===== src/rtl/noise_step_scheduler.sv =====
`default_nettype none
// ============================================================================
// Module      : noise_step_scheduler
// Description : Sequences Gaussian pairs from an RNG stream through an
//               external correlated_noise block and presents the resulting
//               correlated increments (dW1, dW2) to a Heston path update,
//               one increment per (path, step) in path-major order.
//
// Ports
//   clk, rst              clock, synchronous active-high reset
//   start, abort          run control (abort wins over everything but rst)
//   num_paths, num_steps  run dimensions, latched on an accepted start
//   rho, dt               correlation / timestep, latched on accepted start
//   z_valid/z_ready/z1/z2 Gaussian pair input stream (valid/ready)
//   noise_*               drive to / results from correlated_noise
//   dw_valid/dw_ready/dw1/dw2  increment output stream (valid/ready)
//   path_idx, step_idx    indices of the increment on dw
//   last_step, last_path  end-of-path / last-path flags, qualified by dw_valid
//   busy, done            run in progress / one-cycle completion pulse
//
// Revision    : 1.0 - initial release
// ============================================================================
module noise_step_scheduler #(
    parameter int W  = 32,
    parameter int CW = 16
) (
    input  logic          clk,
    input  logic          rst,
    input  logic          start,
    input  logic          abort,
    input  logic [CW-1:0] num_paths,
    input  logic [CW-1:0] num_steps,
    input  logic [W-1:0]  rho,
    input  logic [W-1:0]  dt,
    input  logic          z_valid,
    output logic          z_ready,
    input  logic [W-1:0]  z1,
    input  logic [W-1:0]  z2,
    output logic          noise_en,
    output logic [W-1:0]  noise_z1,
    output logic [W-1:0]  noise_z2,
    output logic [W-1:0]  noise_rho,
    output logic [W-1:0]  noise_dt,
    input  logic [W-1:0]  noise_dw1,
    input  logic [W-1:0]  noise_dw2,
    output logic          dw_valid,
    input  logic          dw_ready,
    output logic [W-1:0]  dw1,
    output logic [W-1:0]  dw2,
    output logic [CW-1:0] path_idx,
    output logic [CW-1:0] step_idx,
    output logic          last_step,
    output logic          last_path,
    output logic          busy,
    output logic          done
);

    localparam logic [2:0] S_IDLE  = 3'd0;
    localparam logic [2:0] S_FETCH = 3'd1;
    localparam logic [2:0] S_FIRE  = 3'd2;
    localparam logic [2:0] S_WAIT  = 3'd3;
    localparam logic [2:0] S_OFFER = 3'd4;
    localparam logic [2:0] S_DONE  = 3'd5;

    localparam logic [CW-1:0] c_ONE = {{(CW-1){1'b0}}, 1'b1};

    logic [2:0]    r_state;
    logic [2:0]    w_next_state;

    logic [CW-1:0] r_num_paths;
    logic [CW-1:0] r_num_steps;
    logic [W-1:0]  r_rho;
    logic [W-1:0]  r_dt;
    logic [W-1:0]  r_z1;
    logic [W-1:0]  r_z2;
    logic [CW-1:0] r_path_idx;
    logic [CW-1:0] r_step_idx;

    logic          w_zero_cfg;
    logic          w_step_last;
    logic          w_path_last;
    logic          w_offer;

    // A zero count in either dimension means an empty run.
    assign w_zero_cfg  = (num_paths == '0) || (num_steps == '0);

    // Counts are non-zero whenever these are consulted (a zero count never
    // leaves IDLE except to DONE), so count-1 cannot underflow and a count of
    // 2^CW-1 terminates on its last index without the counter wrapping.
    assign w_step_last = (r_step_idx == (r_num_steps - c_ONE));
    assign w_path_last = (r_path_idx == (r_num_paths - c_ONE));
    assign w_offer     = (r_state == S_OFFER);

    // ------------------------------------------------------------------
    // State register
    // ------------------------------------------------------------------
    always_ff @(posedge clk) begin
        if (rst) begin
            r_state <= S_IDLE;
        end else begin
            r_state <= w_next_state;
        end
    end

    // ------------------------------------------------------------------
    // Next-state logic
    // ------------------------------------------------------------------
    always_comb begin
        w_next_state = r_state;
        if (abort) begin
            w_next_state = S_IDLE;
        end else begin
            case (r_state)
                S_IDLE:  if (start) w_next_state = w_zero_cfg ? S_DONE : S_FETCH;
                S_FETCH: if (z_valid) w_next_state = S_FIRE;
                S_FIRE:  w_next_state = S_WAIT;
                // One idle cycle lets correlated_noise's output register load.
                S_WAIT:  w_next_state = S_OFFER;
                S_OFFER: begin
                    if (dw_ready) begin
                        w_next_state = (w_step_last && w_path_last) ? S_DONE : S_FETCH;
                    end
                end
                S_DONE:  w_next_state = S_IDLE;
                default: w_next_state = S_IDLE;
            endcase
        end
    end

    // ------------------------------------------------------------------
    // Configuration, captured samples and index counters
    // ------------------------------------------------------------------
    always_ff @(posedge clk) begin
        if (rst) begin
            r_num_paths <= '0;
            r_num_steps <= '0;
            r_rho       <= '0;
            r_dt        <= '0;
            r_z1        <= '0;
            r_z2        <= '0;
            r_path_idx  <= '0;
            r_step_idx  <= '0;
        end else if (!abort) begin
            if ((r_state == S_IDLE) && start) begin
                r_num_paths <= num_paths;
                r_num_steps <= num_steps;
                r_rho       <= rho;
                r_dt        <= dt;
                r_path_idx  <= '0;
                r_step_idx  <= '0;
            end

            if ((r_state == S_FETCH) && z_valid) begin
                r_z1 <= z1;
                r_z2 <= z2;
            end

            if (w_offer && dw_ready) begin
                if (!w_step_last) begin
                    r_step_idx <= r_step_idx + c_ONE;
                end else begin
                    r_step_idx <= '0;
                    if (!w_path_last) begin
                        r_path_idx <= r_path_idx + c_ONE;
                    end
                end
            end
        end
    end

    // ------------------------------------------------------------------
    // Output decode
    // ------------------------------------------------------------------
    always_comb begin
        busy      = (r_state != S_IDLE);
        done      = (r_state == S_DONE);
        z_ready   = (r_state == S_FETCH);
        noise_en  = (r_state == S_FIRE);
        dw_valid  = w_offer;
        // correlated_noise holds its outputs while noise_en is low, so the
        // pass-through stays constant for as long as OFFER is stalled.
        dw1       = w_offer ? noise_dw1 : '0;
        dw2       = w_offer ? noise_dw2 : '0;
        last_step = w_offer && w_step_last;
        last_path = w_offer && w_path_last;
    end

    assign noise_z1  = r_z1;
    assign noise_z2  = r_z2;
    assign noise_rho = r_rho;
    assign noise_dt  = r_dt;
    assign path_idx  = r_path_idx;
    assign step_idx  = r_step_idx;

endmodule
`default_nettype wire


===== config.mk =====
export PLATFORM = asap7
export DESIGN_NAME = noise_step_scheduler
export DESIGN_NICKNAME = d
export VERILOG_FILES = /design/src/rtl/noise_step_scheduler.sv
export SDC_FILE = /design/constraint.sdc
export NUM_CORES = 1
export LEC_CHECK = 0
export BUFFER_PORTS_ARGS = -buffer_cell BUFx4_ASAP7_75t_R
export CAP_MARGIN = 0
export CORE_MARGIN = 2
export CORE_UTILIZATION = 45
export CORNER = BC
export CTS_CLUSTER_DIAMETER = 8
export DETAILED_ROUTE_END_ITERATION = 12
export GPL_TIMING_DRIVEN = 0
export HOLD_SLACK_MARGIN = 3.0
export PLACE_DENSITY = 0.74
export SETUP_SLACK_MARGIN = 10.0
export SYNTH_ARGS = -nofsm -noshare
export SYNTH_HDL_FRONTEND = slang
export SYNTH_SLANG_ARGS = --single-unit
export TNS_END_PERCENT = 50

===== constraint.sdc =====
# times in ps, capacitances in fF
create_clock -name clk -period 345 [get_ports clk]
set_input_delay 34.5 -clock clk [delete_from_list [all_inputs] [get_ports clk]]
set_output_delay 34.5 -clock clk [all_outputs]
set_load 5 [all_outputs]

==> results of run 1 <==
-- synthesized netlist by cell type --
library cell / instances
NAND3x1: 6
OA211x2: 167
OR2x2: 10
OR5x1: 16
NOR2x1: 17
AOI221x1: 2
XOR2x2: 11
OR4x1: 25
NAND2x1: 108
AOI21x1: 14
AO21x1: 97
AND5x1: 20
OAI21x1: 6
AND4x2: 2
NOR3x1: 1
BUFx12f: 1
AND4x1: 31
AND3x1: 33
OR3x1: 39
BUFx6f: 4
XOR2x1: 1
INVx1: 199
AND3x4: 1
OA31x2: 5
DFFHQNx1: 195
AND2x2: 92
AND5x2: 2
AO31x2: 1
BUFx2: 95
AO211x2: 1
XNOR2x2: 36
XNOR2x1: 2
BUFx4f: 2
OA21x2: 6
OR3x2: 1
OA22x2: 1
BUFx3: 6
OA33x2: 1
AO32x1: 2
AOI211x1: 2
AO221x1: 13
-- metal layers --
metal | vias to the layer above | GRT usage | part of all wire
M3 | 1241 | 0.2443 | 0.46
M1 | 5792 | - | -
M5 | 6 | 0.04113 | 0.065
M6 | 0 | 0 | 0.00073
M7 | - | 0 | 0
M4 | 313 | 0.06476 | 0.14
M2 | 7838 | 0.2475 | 0.33
-- how the worst max path moves through the flow --
stage | endpoint | slack, ps | start | depth (start not counted)
2_1_floorplan | path_idx[15] | 50 | r_num_steps[1] | 8
3_3_place_gp | path_idx[15] | 21 | r_num_steps[1] | 8
3_5_place_dp | path_idx[15] | 21 | r_num_steps[1] | 8
4_1_cts | last_step | 2 | r_num_steps[1] | 6
5_1_grt | last_step | 10 | r_num_steps[1] | 8
6_report | last_step | 19 | r_num_steps[3] | 6
-- cells in the final DEF, fill, tap and decap left out, types with 33 or more instances in the layout --
cell        n
AND3x1     33
XNOR2x2    36
INVx1     199
AND2x2     92
OR3x1      39
AO21x1     97
DFFHQNx1  191
BUFx2     315
OA211x2   167
BUFx4     459
NAND2x1   108
-- logic make-up after synthesis --
| family | share of synthesized area |
|---|---|
| AO/OA/AOI/OAI | 0.2283 |
| XOR/XNOR | 0.05164 |
| buffers and inverters | 0.1104 |
| flip-flops | 0.3642 |
| AND/OR/NAND/NOR | 0.2454 |
-- tightest hold or removal path, cell delays in order --
cell and delay, ps:
BUFx2 11, BUFx4 17, OA211x2 21
-- cell type report --
cell class / count / area share
well taps: 136 / 0.01715
plain buffers: 108 / 0.03714
repair buffers: 695 / 0.2790
clock inverters: 5 / 0.003089
multi-input cells: 772 / 0.3548
clock buffers: 27 / 0.02509
inverters: 199 / 0.03764
flip-flops and latches: 195 / 0.2461
-- metrics by stage --
step | hold WS, ps | instances | cell area, um2 | worst slack [ps]
6_report | 6.268 | 2137 | 231.3 | 18.93
5_1_grt | 2.627 | 2137 | 231.3 | 9.715
4_1_cts | 3.013 | 2078 | 226.5 | 1.774
3_5_place_dp | 52.81 | 1870 | 207.0 | 20.73
3_3_place_gp | 52.84 | 1870 | 207.0 | 21.16
2_1_floorplan | 45.58 | 1274 | 156.1 | 49.88
-- power by group --
group	switching [mW]	total, mW	leakage [nW]	internal [mW]
Sequential	0.0259	0.938	32.1	0.912
Clock	0.335	0.818	5.97	0.483
Combinational	0.312	0.700	123	0.388
Total	0.673	2.46	161	1.78
-- flip-flops by register name (all words and copies together), names as in the netlist --
register	count
noise_dt	32
noise_rho	32
noise_z1	32
noise_z2	32
path_idx	16
r_num_paths	16
r_num_steps	16
r_state	3
step_idx	16
-- repair_timing --
item                                   CTS  global route
setup buffers                            2            16
setup endpoints to repair                2             8
gates resized for setup                  0             9
hold buffers                           174            43
endpoints found under the hold margin  161            43
pin swaps                                1             2
==> summary.txt, run 1 <==
Status = finished clean
Hold wc startpoint = dt[20]
CP required = 311 ps
Die ar. = 511.9 um2
Port buffer count = 460
Later-pin clock latency in the skew report = 65 ps
# diodes = 0
Wl on M2 = 1828 um
Gpl congestion = 0.5986
Initial core utilization = 0.4591
I/O pin cnt = 461
Fill cell count = 1,663
Ys Warns = 1
Reg-to-reg startpoint = r_num_steps[3]
Final setup vio count = 0
Clock Pin Slew Worst Setup and Hold Paths = 16 ps
Yosys reg bits = 195
Fmax = 3.067 GHz
Pre-antenna DRT Iters = 4
Setup TNS = 0 ps
FP Rows = 68
Cell Pwr Density = 10,620 mW/mm2
H-tree depth = 4
Yosys cell types = 41
Fin. Hold Viols = 0
CP startpoint kind = flop
CP Buf/Inv Count = 1
Clk sink count = 195
Crit end category = primary output
Nets = 2,218
Synth Cell Area = 156.1 um2
Synth top area cells = DFFHQNx1 36%, OA211x2 12%, NAND2x1 6.1%
Crit path kind = reg2out
Final core area utilization = 0.6800
Register area = 56.92 um2
Hold depth = 3
Clk_skew = 4.882 ps
Top cell family by delay on the critical path = simple AND/OR/NAND/NOR gates
M4 WL post-DR = 776 um
Max_cap viols = 0
Final Routed Wirelength = 5516 um
Period Utilization, post-route = 0.9451
Sequential element share of the synthesized area = 0.3642
Hold Path End = noise_dt[20]
Slew @ Worst Pin = 57.83 ps
CTS tree = done
Vias post-DR = 15,190
Largest net degree at the start of global routing = 17
Ratio of cells with drive above 1 in the final layout = 0.5882
RSZ-0062 raised after global routing = false
CP Max Fanout = 5
Via/cell ratio = 7.108
Pwr Total = 2.456 mW
# DRC = 0
Leakage = 160.8 nW
Vias in the first global route = 13,850
Min-delay worst type = in2reg
Antenna Nets Post-Route = 0
Initial DRC Count = 354
Top-area cell type share of the netlist area = 0.3642
FF-to-FF setup slack = 28 ps
HPWL after detailed placement = 4230 um
Root Buffer = BUFx4
Post-synthesis instance total = 1,274
Most frequent CP cell = AND4x2
Routed wire per std cell = 2.581 um
RR Endpoint = path_idx[15]
Min cycle time layout = 326.1 ps
Routed M3 length = 2545 um
Yosys top cell by area = DFFHQNx1
CTS buffer count = 17
Area of the multi-input gates = 82.04 um2
Global route overflow = 0
Die W = 22.63 um
Die Ht = 22.63 um
Max Slew Vio Count = 0
Arrival @ worst endpoint = 292 ps
Mapped Nets = 1,504
Core footprint = 340.1 um2
CP Cell Sequence = AND4x2 > AND4x2 > XNOR2x2 > OR4x1 > AOI211x1 > BUFx4f
Layout area overhead = 48.12%
Slowest CP cell = DFFHQNx1
Longest Clk Path Bufs = 2
Rel. slew slack = 0.8193
Max VDD drop = 5.889 mV
First-pass GRT wire length = 7930 um
R2R cell count = 8
Syn avg cell area = 0.1225 um2
All-Layer GR Usage = 0.1223
Max stage delay on crit path = 48 ps
Note: power is estimated with default switching activity, not from simulation.
==> run 2: changes to the inputs <==
--- a/config.mk
+++ b/config.mk
@@ -7,6 +7,7 @@
 export LEC_CHECK = 0
 export BUFFER_PORTS_ARGS = -buffer_cell BUFx4_ASAP7_75t_R
 export CAP_MARGIN = 0
+export CORE_ASPECT_RATIO = 0.6
 export CORE_MARGIN = 2
 export CORE_UTILIZATION = 45
 export CORNER = BC
==> summary.txt, run 2 (synthesis gave the netlist of run 1 again) <==
Fin. Hold Viols = 0 (unchanged)
Root Buffer = BUFx8
CP required = 311 ps (about the same)
Initial core utilization = 0.4638 (+0.004693)
Cell Pwr Density = 11,290 mW/mm2 (+6.3%)
CTS tree = done
Final Routed Wirelength = 5590 um (+1.3%)
I/O pin cnt = 461 (unchanged)
Pwr Total = 2.569 mW (+4.6%)
Ratio of cells with drive above 1 in the final layout = 0.5728 (-0.01538)
Register area = 56.89 um2 (about the same)
Arrival @ worst endpoint = 295 ps (+3 ps)
Setup TNS = 0 ps (unchanged)
Post-Layout Cell Count = 2,040 (-4.5%)
Later-pin clock latency in the skew report = 62 ps (-3 ps)
Min cycle time layout = 329.2 ps (+3.163 ps)
Routed wire per std cell = 2.740 um (+6.2%)
Layout area overhead = 45.69%
Slew @ Worst Pin = 61.44 ps (+3.608 ps)
Nets = 2,153 (-2.9%)
Hold Path End = noise_z2[9]
Seq pwr share = 0.366 (-0.016)
RR Endpoint = path_idx[15]
Final setup vio count = 0 (unchanged)
Rel. slew slack = 0.8080 (-0.01128)
First-pass GRT wire length = 8141 um (+2.7%)
Share of total power in the clock network = 0.369 (+0.036)
H-tree depth = 4 (unchanged)
Antenna Nets Post-Route = 0 (unchanged)
DP Cell Count = 1,838 (-1.7%)
Hold depth = 3 (unchanged)
CP startpoint kind = flop
Initial DRC Count = 361 (+2.0%)
CP Max Fanout = 7 (+2)
CTS buffer count = 17 (unchanged)
Die ar. = 516.8 um2 (+0.96%)
Clk_skew = 7.270 ps (+2.389 ps)
Die Ht = 18.43 um (-19%)
Most frequent cells in the layout = 459 x BUFx4, 255 x BUFx2, 199 x INVx1, 193 x DFFHQNx1, 167 x OA211x2
Period Utilization, post-route = 0.9543 (+0.009169)
# diodes = 0 (unchanged)
Fill cell count = 1,656 (-0.42%)
Hold_ws = 6.935 ps (+0.6678 ps)
Via/cell ratio = 7.464 (+5.0%)
Largest net degree at the start of global routing = 20 (+3)
HPWL after detailed placement = 4442 um (+5.0%)
Status = finished clean
Hold wc startpoint = z2[9]
Pre-antenna DRT Iters = 4 (unchanged)
Gpl congestion = 0.6037 (+0.85%)
Clk sink count = 195 (unchanged)
Longest Clk Path Bufs = 2 (unchanged)
All-Layer GR Usage = 0.1247 (+0.002445)
Leakage = 158.5 nW (-1.4%)
Max VDD drop = 5.656 mV (-4.0%)
FF-to-FF setup slack = 24 ps (-4 ps)
FP Rows = 52 (-24%)
Clock Pin Slew Worst Setup and Hold Paths = 14 ps (-2 ps)
Crit end category = primary output
Reg-to-reg startpoint = r_num_steps[5]
Vias in the first global route = 13,560 (-2.1%)
Crit path kind = reg2out
R2R cell count = 8 (unchanged)
Commonest non-fill, non-tap cell in the layout = BUFx4
RSZ-0062 raised after global routing = true
# DRC = 0 (unchanged)
Max_cap viols = 0 (unchanged)
Core footprint = 336.6 um2 (-1.0%)
Min-delay worst type = in2reg
Sw Share = 0.2952 (+0.02102)
Global route overflow = 0 (unchanged)
Area of the multi-input gates = 82.03 um2 (about the same)
Vias post-DR = 15,230 (+0.24%)
Die W = 28.05 um (+24%)
Max Slew Vio Count = 0 (unchanged)
Fmax = 3.037 GHz (-0.96%)
Port buffer count = 460 (unchanged)
Power share of the combinational group = 0.265 (-0.020)
NetSw = 0.7582 mW (+13%)
Power Internal = 1.811 mW (+1.6%)
==> run 2: area by class of cell <==
class	instances	share of cell area
plain buffers	108	0.03776
clock buffers	19	0.02577
clock inverters	13	0.01224
inverters	199	0.03827
multi-input cells	772	0.3606
flip-flops and latches	195	0.2501
well taps	104	0.01333
repair buffers	630	0.2619
==> run 2: metrics by stage <==
stage                     worst slack, ps    util  instance area (um2)
after detailed placement            18.45  0.6123                206.1
after floorplan                     49.88       -                156.1
after global placement              19.52  0.6123                206.1
after CTS                           7.613  0.6736                226.7
after global routing                9.527  0.6757                227.4
final                               15.76  0.6757                227.4
==> run 2: power by group through the flow <==
stage / registers [mW] / logic [mW] / clock network, mW
global route: 0.941 / 0.703 / 0.982
finish: 0.940 / 0.681 / 0.948
floorplan: 0.963 / 0.413 / 0
CTS: 0.941 / 0.673 / 0.953
detailed placement: 0.967 / 0.623 / 0
global placement: 0.966 / 0.618 / 0
==> run 2: what timing repair did <==
action | in CTS | in global routing
endpoints found under the setup margin | 2 | 3
cloned | 0 | 0
hold buffers | 160 | 0
gates resized for setup | 0 | 4
pin swaps | 1 | 1
hold endpoints to repair | 160 | 0
setup buffers | 3 | 7
==> run 2: how the worst max path moves through the flow <==
stage | start | slack (ps) | to | depth (start not counted)
after floorplan | r_num_steps[1] | 50 | path_idx[15] | 8
after global placement | r_num_steps[1] | 20 | path_idx[15] | 8
after detailed placement | r_num_steps[1] | 18 | path_idx[15] | 8
after CTS | r_num_steps[1] | 8 | last_step | 8
after global routing | r_num_paths[0] | 10 | last_path | 9
final | r_num_paths[0] | 16 | last_path | 9
==> run 2: critical path, cell delays in order (launching register included) <==
cell and delay [ps]:
DFFHQNx1 35, BUFx3 19, AND5x2 28, AND3x4 28, XOR2x1 20, OR3x1 24
AOI21x1 10, AND4x1 21, AND4x1 22, BUFx4 22
==> run 2: routing by layer <==
layer / vias to the layer above / GRT usage / wire length (um)
M7: - / 0 / 0
M6: 0 / 0 / 0
M5: 0 / 0.04592 / 374
M4: 331 / 0.06819 / 815
M3: 1376 / 0.2212 / 2357
M2: 7858 / 0.2799 / 2042
M1: 5661 / - / -
==> run 3: changes to the inputs <==
--- a/config.mk
+++ b/config.mk
@@ -5,6 +5,7 @@
 export SDC_FILE = /design/constraint.sdc
 export NUM_CORES = 1
 export LEC_CHECK = 0
+export ABC_AREA = 1
 export BUFFER_PORTS_ARGS = -buffer_cell BUFx4_ASAP7_75t_R
 export CAP_MARGIN = 0
 export CORE_ASPECT_RATIO = 0.6
@@ -15,7 +16,7 @@
 export DETAILED_ROUTE_END_ITERATION = 12
 export GPL_TIMING_DRIVEN = 0
 export HOLD_SLACK_MARGIN = 3.0
-export PLACE_DENSITY = 0.74
+export PLACE_DENSITY = 0.73
 export SETUP_SLACK_MARGIN = 10.0
 export SYNTH_ARGS = -nofsm -noshare
 export SYNTH_HDL_FRONTEND = slang
==> summary.txt, run 3 <==
Yosys cell types = 39 (-4.9%)
Clock Pin Slew Worst Setup and Hold Paths = 13 ps (about the same)
Largest family of logic cells by synthesized area = simple AND/OR/NAND/NOR gates
CP startpoint kind = flop
Global route overflow = 0 (unchanged)
Pre-antenna DRT Iters = 4 (unchanged)
Ratio of cells with drive above 1 in the final layout = 0.5149 (-0.05795)
HPWL after detailed placement = 4890 um (+10%)
Via/cell ratio = 7.109 (-4.7%)
Slew @ Worst Pin = 75.88 ps (+14.44 ps)
Most frequent cell after synthesis = INVx1
Longest Clk Path Bufs = 2 (unchanged)
Final setup vio count = 0 (unchanged)
Fin. Hold Viols = 0 (unchanged)
Yosys reg bits = 195 (unchanged)
Most frequent cells in the layout = 458 x BUFx4, 315 x INVx1, 189 x DFFHQNx1, 168 x NAND2x1, 159 x OA211x2
Cell Pwr Density = 11,400 mW/mm2 (+0.93%)
Fmax = 3.012 GHz (-0.84%)
Crit end category = primary output
CP required = 311 ps (about the same)
Setup TNS = 0 ps (unchanged)
Commonest non-fill, non-tap cell in the layout = BUFx4
RSZ-0062 raised after global routing = true
Setup ws final = 12.99 ps (-2.775 ps)
Mapped Nets = 1,721 (+14%)
Yosys top cell by area = DFFHQNx1
Synth Cell Area = 176.7 um2 (+13%)
Area share of fa/ha/maj cells after synthesis = 0 (unchanged)
Most frequent cells after synthesis = 316 x INVx1, 195 x DFFHQNx1, 172 x NAND2x1, 159 x OA211x2, 91 x BUFx2
Post-synthesis instance total = 1,491 (+17%)
Simple-gate share of the synthesized area = 0.3125 (+0.06703)
Max stage delay on crit path = 46 ps (+12 ps)
Nets = 2,233 (+3.7%)
Crit path kind = reg2out
Compound-Gate Fraction of Synth Area = 0.1719 (-0.05643)
Pwr Total = 2.724 mW (+6.0%)
Gpl congestion = 0.6227 (+3.1%)
Sequential element share of the synthesized area = 0.3219 (-0.04235)
Ys Warns = 1 (unchanged)
I/O pin cnt = 461 (unchanged)
Place WS = 29.25 ps (+10.80 ps)
Period Utilization, post-route = 0.9624 (+0.008043)
FP Rows = 56 (+7.7%)
R2R cell count = 10 (+2)
Post-synthesis async set-or-reset flop share = 0 (unchanged)
Rel. slew slack = 0.7629 (-0.04513)
Die ar. = 572.3 um2 (+11%)
Max VDD drop = 5.476 mV (-3.2%)
Most frequent CP cell = NOR2x2
Max Slew Vio Count = 0 (unchanged)
Initial core utilization = 0.4584 (-0.005370)
Slowest CP cell = DFFHQNx2
Top-area cell type share of the netlist area = 0.3219 (-0.04235)
# diodes = 0 (unchanged)
CP Cell Sequence = NAND2x2 > NOR2x2 > NAND2x2 > NOR2x2 > NAND2x2 > NAND2x1 > AOI21x1 > NOR2x2 > NOR2x2 > AND5x1 > BUFx4
Leakage = 168.1 nW (+6.1%)
Clk sink count = 195 (unchanged)
Vias post-DR = 15,340 (+0.72%)
All-Layer GR Usage = 0.1179 (-0.006809)
Min cycle time layout = 332.0 ps (+2.775 ps)
Synth top area cells = DFFHQNx1 32%, OA211x2 10%, NAND2x1 8.5%
Initial DRC Count = 343 (-5.0%)
Root Buffer = BUFx8
Later-pin clock latency in the skew report = 62 ps (about the same)
Core footprint = 385.4 um2 (+14%)
Status = finished clean
First-pass GRT wire length = 8274 um (+1.6%)
# DRC = 0 (unchanged)
Arrival @ worst endpoint = 298 ps (+3 ps)
Antenna Nets Post-Route = 0 (unchanged)
Vias in the first global route = 13,830 (+2.0%)
CP Max Fanout = 4 (-3)
Syn avg cell area = 0.1185 um2 (-3.3%)
Hold depth = 3 (unchanged)
Routed wire per std cell = 2.680 um (-2.2%)
Die W = 29.58 um (+5.5%)
Hold wc startpoint = num_paths[1]
Top FF cell, synth = DFFHQNx1
Reg-to-reg startpoint = r_state[2]
Clk_skew = 5.800 ps (-1.470 ps)
H-tree depth = 4 (unchanged)
CTS buffer count = 17 (unchanged)
Critical Path Start = r_num_steps[1]
CTS tree = done
Layout area overhead = 35.23%
Largest net degree at the start of global routing = 18 (-10%)
Port buffer count = 459 (-0.22%)
XOR/XNOR Fraction of Synth Area = 0.06743 (+0.01578)
Min-delay worst type = in2reg
Die Ht = 19.35 um (+5.0%)
Final Routed Wirelength = 5780 um (+3.4%)
Max_cap viols = 0 (unchanged)
run 3: cells by family (layout without fill, tap and decap cells):
kind of cell,count (synthesis),count (layout)
and+or+nand+nor,536,536
DFF,195,195
AOI/OAI and AO/OA,265,265
buffers and inverters,421,946
xor gates and xnor gates,74,74
run 3: per-stage QoR:
step	cells	instance area [um2]	util	hold WS (ps)
after floorplan	1491	176.7	-	46.19
after global placement	2091	227.6	0.5906	50.93
after detailed placement	2091	227.6	0.5906	51.15
after CTS	2154	238.6	0.6192	4.510
after global routing	2157	238.9	0.6199	4.310
final	2157	238.9	0.6199	6.708
run 3: per-layer routing:
layer  part of all wire  wire, um  global-route usage  vias up
M4                 0.12       693             0.05391      429
M6                    0         0                   0        0
M2                 0.35      2001              0.2472     7853
M1                    -         -                   -     5830
M7                    0         0                   0        -
M5                 0.12       688             0.07331        2
M3                 0.41      2396              0.2105     1221
run 3: critical path: cells and delay by family (launching register included):
| family | cells | cell delay, ps |
|---|---|---|
| AND/OR/NAND/NOR | 9 | 145 |
| AO/OA/AOI/OAI | 1 | 17 |
| flip-flops | 1 | 46 |
| buffers and inverters | 1 | 23 |
run 3: final cells by class:
| type | count | area (um2) |
|---|---|---|
| Inverter | 322 | 14.22 |
| Clock inverter | 11 | 1.531 |
| Timing Repair Buffer | 493 | 50.10 |
| Tap cell | 141 | 4.112 |
| Multi-Input combinational cell | 875 | 97.96 |
| Fill cell | 2046 | 146.5 |
| Clock buffer | 21 | 5.919 |
| Sequential cell | 195 | 56.95 |
| Buffer | 99 | 8.121 |
run 3: path summary, 6_finish.rpt:
kind / to / slack [ps]
worst max register to register: step_idx[6] / 28
worst min register to register: noise_z1[29] / 52
worst max-delay path: last_step / 13
worst min-delay path: r_num_paths[1] / 7
run 3: power by group:
group	internal, mW	switching (mW)
logic	0.412	0.460
clock network	0.512	0.393
registers	0.919	0.0265
total	1.84	0.880
run 3: what timing repair did:
| item | in CTS | in global routing |
|---|---|---|
| gates resized for setup | 17 | 0 |
| hold buffers | 2 | 0 |
| setup buffers | 29 | 3 |
| hold endpoints to repair | 2 | 0 |
| setup endpoints to repair | 2 | 2 |
| pin swaps | 17 | 5 |
